### config.mk
export PLATFORM = ihp-sg13g2
export DESIGN_NAME = bist_pattern_driver
export DESIGN_NICKNAME = d
export VERILOG_FILES = /design/src/rtl/bist_pkg.sv /design/src/rtl/bist_misr.sv /design/src/rtl/bist_pattern_driver.sv
export SDC_FILE = /design/constraint.sdc
export NUM_CORES = 1
export LEC_CHECK = 0
export ABC_AREA = 1
export ABC_CLOCK_PERIOD_IN_PS = 1200
export CAP_MARGIN = 20
export CORE_AREA = 24 24 87 90
export DETAILED_ROUTE_END_ITERATION = 8
export DIE_AREA = 0 0 111 114
export DONT_BUFFER_PORTS = 1
export GPL_TIMING_DRIVEN = 0
export PLACE_DENSITY_LB_ADDON = 0.12
export SLEW_MARGIN = 15
export SYNTH_ARGS = -nofsm -noshare
export SYNTH_HDL_FRONTEND = slang
export SYNTH_SLANG_ARGS = --single-unit
### constraint.sdc
create_clock -name clk -period 1.2 [get_ports clk]
set_clock_uncertainty 0.05 [all_clocks]
set_input_delay 0.18 -clock clk [delete_from_list [all_inputs] [get_ports clk]]
set_output_delay 0.18 -clock clk [all_outputs]
set_load 0.05 [all_outputs]
### src/rtl/bist_pkg.sv
// Shared types, tap constants and next-state functions for the BIST pattern driver.
package bist_pkg;

  typedef enum logic [1:0] {
    IDLE = 2'd0,
    RUN  = 2'd1,
    DONE = 2'd2
  } bist_state_e;

  // x^5+x^3+1 for the stimulus LFSR, x^8+x^6+x^5+x^4+1 for the MISR.
  localparam logic [4:0] LFSR_TAPS = 5'b10100;
  localparam logic [7:0] MISR_TAPS = 8'b10111000;

  // Fibonacci step: shift left, feedback is the XOR of the tapped bits.
  function automatic logic [31:0] lfsr_next(input logic [31:0] p,
                                            input logic [31:0] taps,
                                            input int          w);
    logic [31:0] mask;
    mask = (w >= 32) ? '1 : ((32'd1 << w) - 32'd1);
    return ((p << 1) | {31'd0, ^(p & taps)}) & mask;
  endfunction

  function automatic logic [31:0] misr_next(input logic [31:0] m,
                                            input logic [31:0] taps,
                                            input logic [31:0] rsp,
                                            input int          w);
    return lfsr_next(m, taps, w) ^ rsp;
  endfunction

endpackage

### src/rtl/bist_misr.sv
// Multiple-input signature register compacting CUT responses.
module bist_misr
  import bist_pkg::*;
#(
  parameter int               SIG_W = 8,
  parameter int               RSP_W = 2,
  parameter logic [SIG_W-1:0] TAPS  = SIG_W'(MISR_TAPS)
) (
  input  logic             clk,
  input  logic             rst_n,
  input  logic             clear,
  input  logic             enable,
  input  logic [RSP_W-1:0] response,
  output logic [SIG_W-1:0] signature
);

  logic [SIG_W-1:0] sig_nxt;

  always_comb begin
    sig_nxt = SIG_W'(misr_next(32'(signature), 32'(TAPS), 32'(response), SIG_W));
  end

  // clear wins over enable so a start or abort always leaves a clean register.
  always_ff @(posedge clk or negedge rst_n) begin
    if (!rst_n) begin
      signature <= '0;
    end else if (clear) begin
      signature <= '0;
    end else if (enable) begin
      signature <= sig_nxt;
    end
  end

endmodule

### src/rtl/bist_pattern_driver.sv
// BIST driver: LFSR stimulus to the CUT, MISR compaction of its responses, pass/fail verdict.
module bist_pattern_driver
  import bist_pkg::*;
#(
  parameter int               PAT_W    = 5,
  parameter int               RSP_W    = 2,
  parameter int               SIG_W    = 8,
  parameter int               NUM_PAT  = 31,
  parameter logic [PAT_W-1:0] SEED     = 5'b00001,
  parameter logic [SIG_W-1:0] GOLDEN   = 8'h00,
  parameter logic [PAT_W-1:0] PAT_TAPS = PAT_W'(LFSR_TAPS),
  parameter logic [SIG_W-1:0] SIG_TAPS = SIG_W'(MISR_TAPS)
) (
  input  logic             clk,
  input  logic             rst_n,
  input  logic             start,
  input  logic             abort,
  input  logic [RSP_W-1:0] response,
  output logic [PAT_W-1:0] pattern,
  output logic             busy,
  output logic             done,
  output logic             pass,
  output logic [SIG_W-1:0] signature,
  output bist_state_e      dbg_state
);

  // Handshake: start (with abort low) is taken in IDLE or DONE and ignored in RUN;
  // busy is high for the whole run, done/pass/signature hold until the next accepted start.

  localparam int CNT_W = $clog2(NUM_PAT + 1);

  bist_state_e      state;
  logic [CNT_W-1:0] count;
  logic [PAT_W-1:0] pat_nxt;
  logic [SIG_W-1:0] sig_nxt;
  logic             last;
  logic             accept;
  logic             misr_clear;
  logic             misr_en;

  always_comb begin
    pat_nxt    = PAT_W'(lfsr_next(32'(pattern), 32'(PAT_TAPS), PAT_W));
    sig_nxt    = SIG_W'(misr_next(32'(signature), 32'(SIG_TAPS), 32'(response), SIG_W));
    last       = (count == CNT_W'(NUM_PAT - 1));
    accept     = (state != RUN) && start && !abort;
    misr_clear = accept || ((state == RUN) && abort);
    misr_en    = (state == RUN) && !abort;
  end

  assign dbg_state = state;

  bist_misr #(
    .SIG_W (SIG_W),
    .RSP_W (RSP_W),
    .TAPS  (SIG_TAPS)
  ) u_misr (
    .clk       (clk),
    .rst_n     (rst_n),
    .clear     (misr_clear),
    .enable    (misr_en),
    .response  (response),
    .signature (signature)
  );

  always_ff @(posedge clk or negedge rst_n) begin
    if (!rst_n) begin
      state   <= IDLE;
      pattern <= '0;
      count   <= '0;
      busy    <= 1'b0;
      done    <= 1'b0;
      pass    <= 1'b0;
    end else begin
      case (state)
        IDLE, DONE: begin
          if (accept) begin
            state   <= RUN;
            pattern <= SEED;
            count   <= '0;
            busy    <= 1'b1;
            done    <= 1'b0;
            pass    <= 1'b0;
          end
        end
        RUN: begin
          if (abort) begin
            state   <= IDLE;
            pattern <= '0;
            count   <= '0;
            busy    <= 1'b0;
          end else begin
            count <= count + 1'b1;
            if (last) begin
              // Verdict uses the signature after the final response is absorbed.
              state   <= DONE;
              pattern <= '0;
              busy    <= 1'b0;
              done    <= 1'b1;
              pass    <= (sig_nxt == GOLDEN);
            end else begin
              pattern <= pat_nxt;
            end
          end
        end
        default: begin
          state   <= IDLE;
          pattern <= '0;
          busy    <= 1'b0;
          done    <= 1'b0;
          pass    <= 1'b0;
        end
      endcase
    end
  end

endmodule

==> key figures, run 1 <==
Power
  – Static Leakage: between 100 and 150 nW
  – Net switching fraction of the power: roughly a third
  – Tot Pwr: roughly 0.0022 W
  – Pwr Density: 1030 nW/µm²
  – Relative contribution of sequential cells to total power: between 60% and 70%
  – Maximum vdd ir drop: between 8 and 9 mV
  – Power spent charging and discharging nets: roughly 0.00071 W
  – Total internal power: 0.00145 W
  – Part of the power in the clock network: 11.4%
  – Part of the total power dissipated in combinational logic: 20.3%

Timing
  – Number of max-fanout violations in the final report: 0
  – Period Utilization, post-route: just over 90%
  – Slack of the critical path: a little over 0.1 ns
  – Final Slew Violations: 0
  – Final Hold Fails: 0
  – Fmax: a little over 0.9 GHz
  – Slew of the pin with the lowest slew margin: between 0.3 and 0.4 ns
  – Unrepaired setup endpoints after global routing: no
  – Slew margin rel.: about 88%
  – Setup violation total in the final timing report: 0
  – Min cycle time layout: 1.10 ns

Global routing
  – Total track usage: ~4%
  – Final global-route overflow total: 0
  – Largest net degree at the start of global routing: 23
  – Number of global-route vias before repair: 842
  – Wire length of the first global-routing pass: roughly 5.3 mm
  – Initial antenna violation count: 0

Clocking
  – Total CTS buffers: 5
  – Number of H-tree branching levels: 2
  – Root buffer selected by CTS: buf_2
  – Clock buffer depth: 2
  – Hold-fix buffers, CTS: 0
  – TritonCTS clock tree: built
  – Clk pin slew, worst setup/hold paths: about 0.070 ns
  – Number of clock sinks seen by CTS: 22
  – Clock insertion delay at the later pin of the skew report: about 0.20 ns

Critical path
  – Worst endpoint required time: ~1.2 ns
  – Largest stage delay, worst path: 0.31 ns
  – Peak fanout along the critical path: 8
  – Worst reg-to-reg setup slack: between 0.1 and 0.15 ns
  – End of the worst register-to-register path: count[2]
  – Critical path type: reg -> reg
  – Number of cells on the worst reg-to-reg path: 8
  – Launch instance of the worst register-to-register path: dbg_state[0]
  – Arrival time reported for the critical path endpoint: 1.12 ns
  – Critical Path Sink Type: flip-flop
  – CP max stage cell: dfrbpq_2
  – Cells traversed along the worst timing path: inv_2, nor2_2, inv_2, nor2_2, buf_8, buf_8, nand3_1, o21ai_1
  – Startpoint types: flip-flop

Floorplan
  – Number of ports placed on the die boundary: 24
  – Inserted tap cell count: 0
  – Die extent in x: ~110 µm
  – Count of standard-cell rows: 16
  – Core area: 3800 µm²
  – Initial core utilization: 52.0%
  – Floorplan die area: around 13000 µm²
  – Overall die height: 114 µm

Route
  – Wire length reported by the detailed router: ~3.3 mm
  – First DRT Iteration DRCs: a little over 40
  – Per-cell via count in the routed design: 5.78
  – Average wire per cell in the routed design: 23.4 µm
  – Antenna Nets Post-Route: 0
  – Number of optimization iterations in the first detailed-route pass: 4
  – Vias post-DR: approximately 820
  – Residual DRC: 0

Place
  – Pre-CTS setup slack: -0.165 ns
  – Weighted congestion at the end of routability-driven global placement: between 0.4 and 0.5
  – Number of port buffers: 0
  – HPWL Detailed: between 2 and 2.5 mm

Logic synthesis
  – Post-Syn Nets: roughly 140
  – Synthesized netlist cell count: 129
  – Synthesized area divided by synthesized cell count: 15.3 µm²
  – Unique masters post-synth: 16
  – Portion of the post-synthesis area used by sequential elements: 54.5%
  – Number of warnings reported in the yosys synthesis log: 1
  – Synthesis-stage register bit count: 22
  – Cell Area, Synth: 1980 µm²

Worst hold path
  – Min-delay worst type: in -> async

Layout
  – Share of post-route cells with drive strength above 1: 12.7%
  – Layout-stage area growth over the synthesis result: 6.06%
  – Post-layout net count: between 100 and 150
  – Number of filler instances in the final layout: between 200 and 250
  – Diodes inserted: 0

Status
  – Run status: completed

Job
  – Maxcap violations: 0
==> sequential cells by signal, indices dropped and copies added, names as in the netlist <==
name and count:
pattern 5, done 1, pass 1, u_misr.signature 8, dbg_state 2, count 5
==> placed cells by master (no fill, tap or decap) <==
cell and instances:
nor3_1 1, nor2_2 4, inv_4 1, buf_2 5, a21oi_1 8, nand2_1 28
buf_1 6, xor2_1 3, o21ai_1 21, dfrbpq_2 1, dfrbpq_1 21, inv_2 3
xnor2_1 4, inv_1 21, nand3_1 7, nand2_2 2, buf_8 2, nor2_1 4
==> cells in the mapped netlist, drive strengths merged <==
cell,number,area share (%)
buf,2,1.6
xor2,3,2.2
nand3,7,3.2
a21oi,8,3.7
nand2,30,11
nor3,1,0.46
nor2,8,3.7
o21ai,21,9.6
inv,23,6.8
dfrbpq,22,54
xnor2,4,2.9
==> per-layer routing <==
metal / up-vias / global-route usage (%) / wire (µm)
Metal1: 449 / - / -
Metal3: 12 / 6.68 / 1530
Metal5: - / 0 / 0
Metal2: 360 / 9.72 / 1750
Metal4: 0 / 0 / 43
==> power groups by stage <==
stage | Clock (W) | Combinational, W | Sequential (W)
4_1_cts | 0.000251 | 0.000403 | 0.00148
2_1_floorplan | 0 | 0.000327 | 0.00146
6_report | 0.000247 | 0.000438 | 0.00147
3_5_place_dp | 0 | 0.000398 | 0.00150
3_3_place_gp | 0 | 0.000389 | 0.00150
5_1_grt | 0.000278 | 0.000496 | 0.00150
==> worst max path at each step <==
| stage | startpoint | to | slack, ns | cells after the start |
|---|---|---|---|---|
| after CTS | dbg_state[0] | count[2] | 0.001 | 8 |
| after global placement | dbg_state[0] | dbg_state[1] | -0.009 | 7 |
| after global routing | dbg_state[0] | done | 0.02 | 7 |
| final | dbg_state[0] | count[2] | 0.10 | 8 |
| after floorplan | dbg_state[0] | count[2] | 0.14 | 7 |
| after detailed placement | dbg_state[0] | count[2] | -0.17 | 8 |
==> area by class of cell <==
cell class | count | area, µm² | area share, %
inverters | 23 | 136 | 6.49
flip-flops and latches | 22 | 1080 | 51.5
repair buffers | 6 | 59.9 | 2.85
clock inverters | 2 | 10.9 | 0.519
clock buffers | 5 | 45.4 | 2.16
multi-input cells | 82 | 735 | 35.0
plain buffers | 2 | 30.8 | 1.47
==> stage by stage <==
stage               utilization, %  hold slack [ns]  setup TNS [ns]  cells  cell area, µm²
floorplan                        -            0.227               0    129            1980
CTS                           53.8           0.0243               0    137            2040
detailed placement            52.2            0.239           -1.12    130            1980
global placement              52.0            0.238        -0.00852    129            1980
global route                  55.2          0.00297               0    142            2100
finish                        55.2           0.0233               0    142            2100
==> timing repair <==
action,CTS,global route
pin swaps,0,1
resized for setup,2,3
endpoints found under the setup margin,16,10
setup buffers,0,5
gates cloned,0,0
==> cell families (layout without fill, tap and decap cells) <==
kind of cell              after synthesis  in the layout  share of synthesized area (%)
and+or+nand+nor                        46             46                           18.7
AOI/OAI and AO/OA                      29             29                           13.3
buffers and inverters                  25             38                           8.35
xor gates and xnor gates                7              7                           5.14
DFF                                    22             22                           54.5
==> critical path: cells and delay by family (launching register included) <==
family / cells / cell delay, ns
compound gates: 1 / 0.04
buf+inv: 4 / 0.29
flops: 1 / 0.31
simple gates: 3 / 0.26
Note: power is estimated with default switching activity, not from simulation.
==> run 2: changes to the inputs <==
--- a/config.mk
+++ b/config.mk
@@ -14,6 +14,7 @@
 export DONT_BUFFER_PORTS = 1
 export GPL_TIMING_DRIVEN = 0
 export PLACE_DENSITY_LB_ADDON = 0.12
+export RECOVER_POWER = 100
 export SLEW_MARGIN = 15
 export SYNTH_ARGS = -nofsm -noshare
 export SYNTH_HDL_FRONTEND = slang
==> run 2 against run 1 <==
Non-clock buffer count unchanged. Register-to-register slack about the same. Clock-buffer cell count unchanged. Cell count unchanged. Die area unchanged. Power down 0.27%. Clock power about the same. Largest power group unchanged. Highest routed layer unchanged. Maximum frequency up 0.21%.
==> key figures, run 2 (synthesis gave the netlist of run 1 again) <==
Status
  – Run status: completed

Clocking
  – Clk pin slew, worst setup/hold paths: 0.07 ns (about the same)
  – Number of clock sinks seen by CTS: 22 (unchanged)
  – Hold-fix buffers, CTS: 0 (unchanged)
  – Number of H-tree branching levels: 2 (unchanged)
  – Clock buffer depth: 2 (unchanged)
  – Root buffer selected by CTS: buf_2
  – Clock insertion delay at the later pin of the skew report: 0.20 ns (about the same)
  – Total CTS buffers: 5 (unchanged)
  – TritonCTS clock tree: built

Critical path
  – Worst endpoint required time: 1.22 ns (about the same)
  – Critical Path Sink Type: flip-flop
  – Startpoint types: flip-flop
  – Critical path type: reg -> reg
  – Worst reg-to-reg setup slack: 0.11 ns (about the same)
  – Arrival time reported for the critical path endpoint: 1.12 ns (about the same)
  – Peak fanout along the critical path: 8 (unchanged)

Global routing
  – Grt peak-use layer: Metal2
  – Number of global-route vias before repair: 842 (unchanged)
  – Total track usage: 4.00% (unchanged)
  – Global-route track usage on Metal3: 6.68% (unchanged)
  – GR Util Metal2: 9.72% (unchanged)
  – Metal4 Usage GRT: 0% (unchanged)
  – Initial antenna violation count: 0 (unchanged)
  – Final global-route overflow total: 0 (unchanged)
  – Largest net degree at the start of global routing: 23 (unchanged)
  – Wire length of the first global-routing pass: 5.34 mm (unchanged)

Power
  – Net switching fraction of the power: 32.9% (-0.14 points)
  – Part of the power in the clock network: 11.4% (about the same)
  – Pwr Density: 1030 nW/µm² (about the same)
  – Power spent charging and discharging nets: 0.000708 W (-0.70%)
  – Relative contribution of sequential cells to total power: 68.4% (about the same)
  – Static Leakage: 115 nW (+0.28%)
  – Maximum vdd ir drop: 8.18 mV (-0.18%)
  – Total internal power: 0.00144 W (about the same)
  – Tot Pwr: 0.00215 W (-0.27%)
  – Part of the total power dissipated in combinational logic: 20.1% (-0.2 points)

Floorplan
  – Floorplan die area: 12700 µm² (unchanged)
  – Count of standard-cell rows: 16 (unchanged)
  – Overall die height: 114 µm (unchanged)
  – Die extent in x: 111 µm (unchanged)
  – Initial core utilization: 52.0% (unchanged)
  – Core area: 3800 µm² (unchanged)
  – Number of ports placed on the die boundary: 24 (unchanged)
  – Inserted tap cell count: 0 (unchanged)

Layout
  – Share of post-route cells with drive strength above 1: 12.0% (-0.70 points)
  – Post-layout net count: 148 (unchanged)
  – Number of flip-flops in the largest register: 8 (unchanged)
  – Top library cells by usage in the layout, fill and taps aside: nand2_1, inv_1, o21ai_1, dfrbpq_1, a21oi_1
  – Most common cell after layout, fill and taps aside: nand2_1
  – Diodes inserted: 0 (unchanged)
  – Top reg by flops: u_misr.signature
  – Layout-stage area growth over the synthesis result: 5.87%
  – Post-route cell area: 2090 µm² (-0.17%)
  – Top flop regs: u_misr.signature x8, count x5, pattern x5

Place
  – Placement-stage cell area: 1980 µm² (unchanged)
  – Weighted congestion at the end of routability-driven global placement: 0.485 (unchanged)
  – Number of port buffers: 0 (unchanged)
  – HPWL Detailed: 2.50 mm (unchanged)

Timing
  – Final Slew Violations: 0 (unchanged)
  – Fin Setup TNS: 0 ns (unchanged)
  – Worst hold-check slack: 0.0242 ns (+0.000960 ns)
  – Period Utilization, post-route: 91.2% (-0.20 points)
  – Final Hold Fails: 0 (unchanged)
  – Number of max-fanout violations in the final report: 0 (unchanged)
  – Fmax: 0.913 GHz (+0.21%)
  – Slew margin rel.: 87.6% (unchanged)
  – Unrepaired setup endpoints after global routing: no
  – Setup violation total in the final timing report: 0 (unchanged)
  – Min cycle time layout: 1.09 ns (-0.00235 ns)
  – Slew of the pin with the lowest slew margin: 0.312 ns (unchanged)

Route
  – Number of optimization iterations in the first detailed-route pass: 4 (unchanged)
  – Average wire per cell in the routed design: 23.4 µm (about the same)
  – Per-cell via count in the routed design: 5.80 (+0.24%)
  – Vias post-DR: 823 (+0.24%)
  – Wire length reported by the detailed router: 3.32 mm (about the same)
  – First DRT Iteration DRCs: 44 (+7.3%)
  – Residual DRC: 0 (unchanged)
  – Antenna Nets Post-Route: 0 (unchanged)

Job
  – Maxcap violations: 0 (unchanged)

Worst hold path
  – Min-delay worst type: in -> async
## run 2: cell count changes in the layout (fill, tap and decap cells not counted)
cell / delta
nor2_2: -1
nor2_1: +1
## run 2: area by class of cell
cell class / instances / area (µm²)
flip-flops and latches: 22 / 1080
plain buffers: 2 / 30.8
clock buffers: 5 / 45.4
fillers: 219 / 1710
repair buffers: 6 / 59.9
multi-input cells: 82 / 731
inverters: 23 / 136
clock inverters: 2 / 10.9
## run 2: timing repair
item,in CTS,in global routing
cloned,0,0
resized for setup,2,3
pin swaps,0,1
setup buffers,0,5
endpoints found under the setup margin,16,10
## run 2: path summary, 6_finish.rpt
kind / start / end / cells past startpoint
max in group asynchronous: rst_n / u_misr.signature[6] / 0
min reg2reg: count[3] / count[3] / 2
max reg2reg: dbg_state[0] / count[2] / 8
min in group clk: response[1] / u_misr.signature[1] / 3
min: rst_n / pattern[2] / 0
max: dbg_state[0] / count[2] / 8
## run 2: power groups by stage
stage | combinational (W) | sequential, W | clock [W]
3_5_place_dp | 0.000398 | 0.00150 | 0
5_1_grt | 0.000492 | 0.00150 | 0.000278
2_1_floorplan | 0.000327 | 0.00146 | 0
4_1_cts | 0.000403 | 0.00148 | 0.000251
3_3_place_gp | 0.000389 | 0.00150 | 0
6_report | 0.000434 | 0.00147 | 0.000246
## run 2: critical path: stages, from the launching register on
cell and delay, ns:
dfrbpq_2 0.31, inv_2 0.06, nor2_2 0.09, inv_2 0.06
nor2_2 0.10, buf_8 0.10, buf_8 0.07, nand3_1 0.07
o21ai_1 0.04
## run 2: stage by stage
stage	utilization (%)	std cells	setup slack [ns]
after floorplan	-	129	0.144
after global placement	52.0	129	-0.00852
after detailed placement	52.2	130	-0.165
after CTS	53.8	137	0.00113
after global routing	55.1	142	0.0150
final	55.1	142	0.105
## run 2: per-layer routing
layer / wire length (µm) / share of wire (%)
Metal5: 0 / 0
Metal4: 39 / 1.2
Metal3: 1530 / 46
Metal2: 1750 / 53
==> run 3: changes to the inputs <==
--- a/config.mk
+++ b/config.mk
@@ -6,11 +6,11 @@
 export NUM_CORES = 1
 export LEC_CHECK = 0
 export ABC_AREA = 1
-export ABC_CLOCK_PERIOD_IN_PS = 1200
+export ABC_CLOCK_PERIOD_IN_PS = 1100
 export CAP_MARGIN = 20
-export CORE_AREA = 24 24 87 90
+export CORE_MARGIN = 24
+export CORE_UTILIZATION = 45
 export DETAILED_ROUTE_END_ITERATION = 8
-export DIE_AREA = 0 0 111 114
 export DONT_BUFFER_PORTS = 1
 export GPL_TIMING_DRIVEN = 0
 export PLACE_DENSITY_LB_ADDON = 0.12
==> constraint.sdc (replaced) <==
create_clock -name clk -period 1.1 [get_ports clk]
set_clock_uncertainty 0.05 [all_clocks]
set_input_delay 0.165 -clock clk [delete_from_list [all_inputs] [get_ports clk]]
set_output_delay 0.165 -clock clk [all_outputs]
set_load 0.05 [all_outputs]
==> run 3 against run 2 <==
Critical path depth is 1 higher. Die area rose by 3.2%. Non-clock buffer count up 1. Sequential cell count is the same. The run now ends with fanout limit unresolved. Register-to-register slack got worse by 0.08 ns. Setup slack got worse by 0.079 ns. Cell count rose by 0.70%. Clock power grew 8.5%. Cell area grew 2.9%. Combinational power increased by 21%.
==> key figures, run 3 (synthesis gave the netlist of run 1 again) <==
Status
  – Run status: finished with violations
  – Violations in the final reports: fanout limit

Route
  – Antenna Nets Post-Route: 0 (unchanged)
  – Average wire per cell in the routed design: 23.9 µm (+2.2%)
  – Wire length reported by the detailed router: 3.42 mm (+2.9%)
  – Per-cell via count in the routed design: 5.59 (-3.5%)
  – Number of optimization iterations in the first detailed-route pass: 4 (unchanged)
  – First DRT Iteration DRCs: 42 (-4.5%)
  – Residual DRC: 0 (unchanged)
  – Vias post-DR: 800 (-2.8%)

Power
  – Net switching fraction of the power: 33.1% (+0.17 points)
  – Relative contribution of sequential cells to total power: 67.2% (-1.2 points)
  – Power spent charging and discharging nets: 0.000795 W (+12%)
  – Pwr Density: 1120 nW/µm² (+8.6%)
  – Maximum vdd ir drop: 9.54 mV (+17%)
  – Part of the total power dissipated in combinational logic: 21.8% (+1.7 points)
  – Part of the power in the clock network: 11.1% (-0.3 points)
  – Static Leakage: 126 nW (+9.5%)
  – Total internal power: 0.00161 W (+11%)
  – Tot Pwr: 0.00240 W (+12%)

Clocking
  – Clock buffer depth: 2 (unchanged)
  – Root buffer selected by CTS: buf_2
  – Clock insertion delay at the later pin of the skew report: 0.20 ns (about the same)
  – Number of clock sinks seen by CTS: 22 (unchanged)
  – Clk pin slew, worst setup/hold paths: 0.07 ns (about the same)
  – Total CTS buffers: 5 (unchanged)
  – TritonCTS clock tree: built
  – Number of H-tree branching levels: 2 (unchanged)

Critical path
  – Worst endpoint required time: 1.14 ns (-0.08 ns)
  – Arrival time reported for the critical path endpoint: 1.11 ns (about the same)
  – Worst reg-to-reg setup slack: 0.03 ns (-0.08 ns)
  – Startpoint types: flip-flop
  – Launch instance of the worst register-to-register path: dbg_state[0]
  – Cell family contributing the most delay on the critical path: simple AND/OR/NAND/NOR gates
  – Critical Path Sink Type: flip-flop
  – Critical path type: reg -> reg
  – Largest stage delay, worst path: 0.32 ns (about the same)
  – End of the worst register-to-register path: pass
  – Cells traversed along the worst timing path: inv_4, nor2_2, buf_2, nand3_1, nor2_1, nand2_1, nor2_2, nand2_2, nand2_2
  – Buffer and inverter count on the worst path: 2 (-2)
  – Number of cells on the worst reg-to-reg path: 9 (+1)
  – CP max stage cell: dfrbpq_2
  – Peak fanout along the critical path: 7 (-1)

Place
  – Number of port buffers: 0 (unchanged)
  – HPWL Detailed: 2.60 mm (+4.1%)
  – Weighted congestion at the end of routability-driven global placement: 0.477 (-1.6%)

Worst hold path
  – Worst min-delay path startpoint: response[1]
  – Min-delay worst type: in -> reg
  – Sink of the worst hold path: u_misr.signature[1]
  – Hold Crit Depth: 3

Timing
  – Min cycle time layout: 1.07 ns (-0.0207 ns)
  – Unrepaired setup endpoints after global routing: yes
  – Period Utilization, post-route: 97.7% (+6.4 points)
  – Final Hold Fails: 0 (unchanged)
  – Slew of the pin with the lowest slew margin: 0.597 ns (+0.285 ns)
  – Number of max-fanout violations in the final report: 1 (+1)
  – Fmax: 0.931 GHz (+1.9%)
  – Slew margin rel.: 76.2% (-11 points)
  – Setup violation total in the final timing report: 0 (unchanged)
  – Final Slew Violations: 0 (unchanged)
  – Worst hold-check slack: 0.0919 ns (+0.0677 ns)

Global routing
  – Largest net degree at the start of global routing: 23 (unchanged)
  – Final global-route overflow total: 0 (unchanged)
  – Total track usage: 3.87% (-0.13 points)
  – Number of global-route vias before repair: 806 (-4.3%)
  – Initial antenna violation count: 0 (unchanged)
  – Wire length of the first global-routing pass: 5.19 mm (-2.7%)

Floorplan
  – Floorplan die area: 13100 µm² (+3.2%)
  – Core area: 4010 µm² (+5.3%)
  – Die extent in x: 114 µm (+3.0%)
  – Initial core utilization: 49.4% (-2.6 points)
  – Inserted tap cell count: 0 (unchanged)
  – Overall die height: 114 µm (+0.26%)
  – Number of ports placed on the die boundary: 24 (unchanged)
  – Count of standard-cell rows: 16 (unchanged)

Layout
  – Final core area utilization: 53.8% (-1.3 points)
  – Top reg by flops: u_misr.signature
  – Top library cells by usage in the layout, fill and taps aside: nand2_1, inv_1, o21ai_1
  – Most common cell after layout, fill and taps aside: nand2_1
  – Diodes inserted: 0 (unchanged)
  – Number of flip-flops in the largest register: 8 (unchanged)
  – Layout-stage area growth over the synthesis result: 8.90%
  – Post-layout net count: 149 (+0.68%)
  – Share of post-route cells with drive strength above 1: 16.1% (+4.1 points)
  – Top flop regs: u_misr.signature x8, count x5, pattern x5

Job
  – Maxcap violations: 0 (unchanged)
## run 3: cell types whose count changed in the layout (fill, tap and decap cells not counted), sizes merged
cell | previous run | this run
dlygate4sd3 | 0 | 1
## run 3: repair_timing
item | in CTS | in global routing
setup buffers | 2 | 3
endpoints found under the hold margin | 0 | 22
setup endpoints to repair | 23 | 18
pin swaps | 1 | 4
gates resized for setup | 5 | 9
hold buffers | 0 | 1
## run 3: layout make-up
class | count | area (µm²)
Sequential cell | 22 | 1080
Multi-Input combinational cell | 82 | 746
Inverter | 23 | 138
Fill cell | 225 | 1850
Clock inverter | 2 | 10.9
Timing Repair Buffer | 7 | 102
Clock buffer | 5 | 45.4
Buffer | 2 | 30.8
## run 3: worst min-delay path, cell delays in order
cell and delay (ns):
xor2_1 0.04, inv_1 0.04, o21ai_1 0.06
## run 3: power by group through the flow
stage / clock (W) / combinational (W) / sequential [W]
final: 0.000267 / 0.000523 / 0.00162
after floorplan: 0 / 0.000357 / 0.00159
after CTS: 0.000280 / 0.000452 / 0.00162
after global placement: 0 / 0.000425 / 0.00163
after detailed placement: 0 / 0.000432 / 0.00164
after global routing: 0.000305 / 0.000594 / 0.00164
## run 3: how the worst max path moves through the flow
stage | depth (start not counted) | to | slack [ns] | start
2_1_floorplan | 7 | count[2] | 0.04 | dbg_state[0]
3_3_place_gp | 6 | done | -0.09 | dbg_state[0]
3_5_place_dp | 8 | count[2] | -0.24 | dbg_state[0]
4_1_cts | 7 | pattern[3] | 0.003 | dbg_state[0]
5_1_grt | 9 | pass | -0.06 | dbg_state[0]
6_report | 9 | pass | 0.03 | dbg_state[0]
## run 3: metrics by stage
step | std cells | setup TNS [ns] | worst slack [ns] | instance area (µm²)
4_1_cts | 139 | 0 | 0.00315 | 2070
6_report | 143 | 0 | 0.0258 | 2150
3_3_place_gp | 129 | -1.11 | -0.0911 | 1980
5_1_grt | 143 | -0.897 | -0.0618 | 2150
3_5_place_dp | 130 | -2.50 | -0.239 | 1980
2_1_floorplan | 129 | 0 | 0.0443 | 1980
## run 3: routing by layer
metal | track usage, % | part of all wire (%) | wire [µm]
Metal2 | 9.35 | 54 | 1860
Metal3 | 6.46 | 45 | 1550
Metal4 | 0 | 0.38 | 13
Metal5 | 0 | 0 | 0
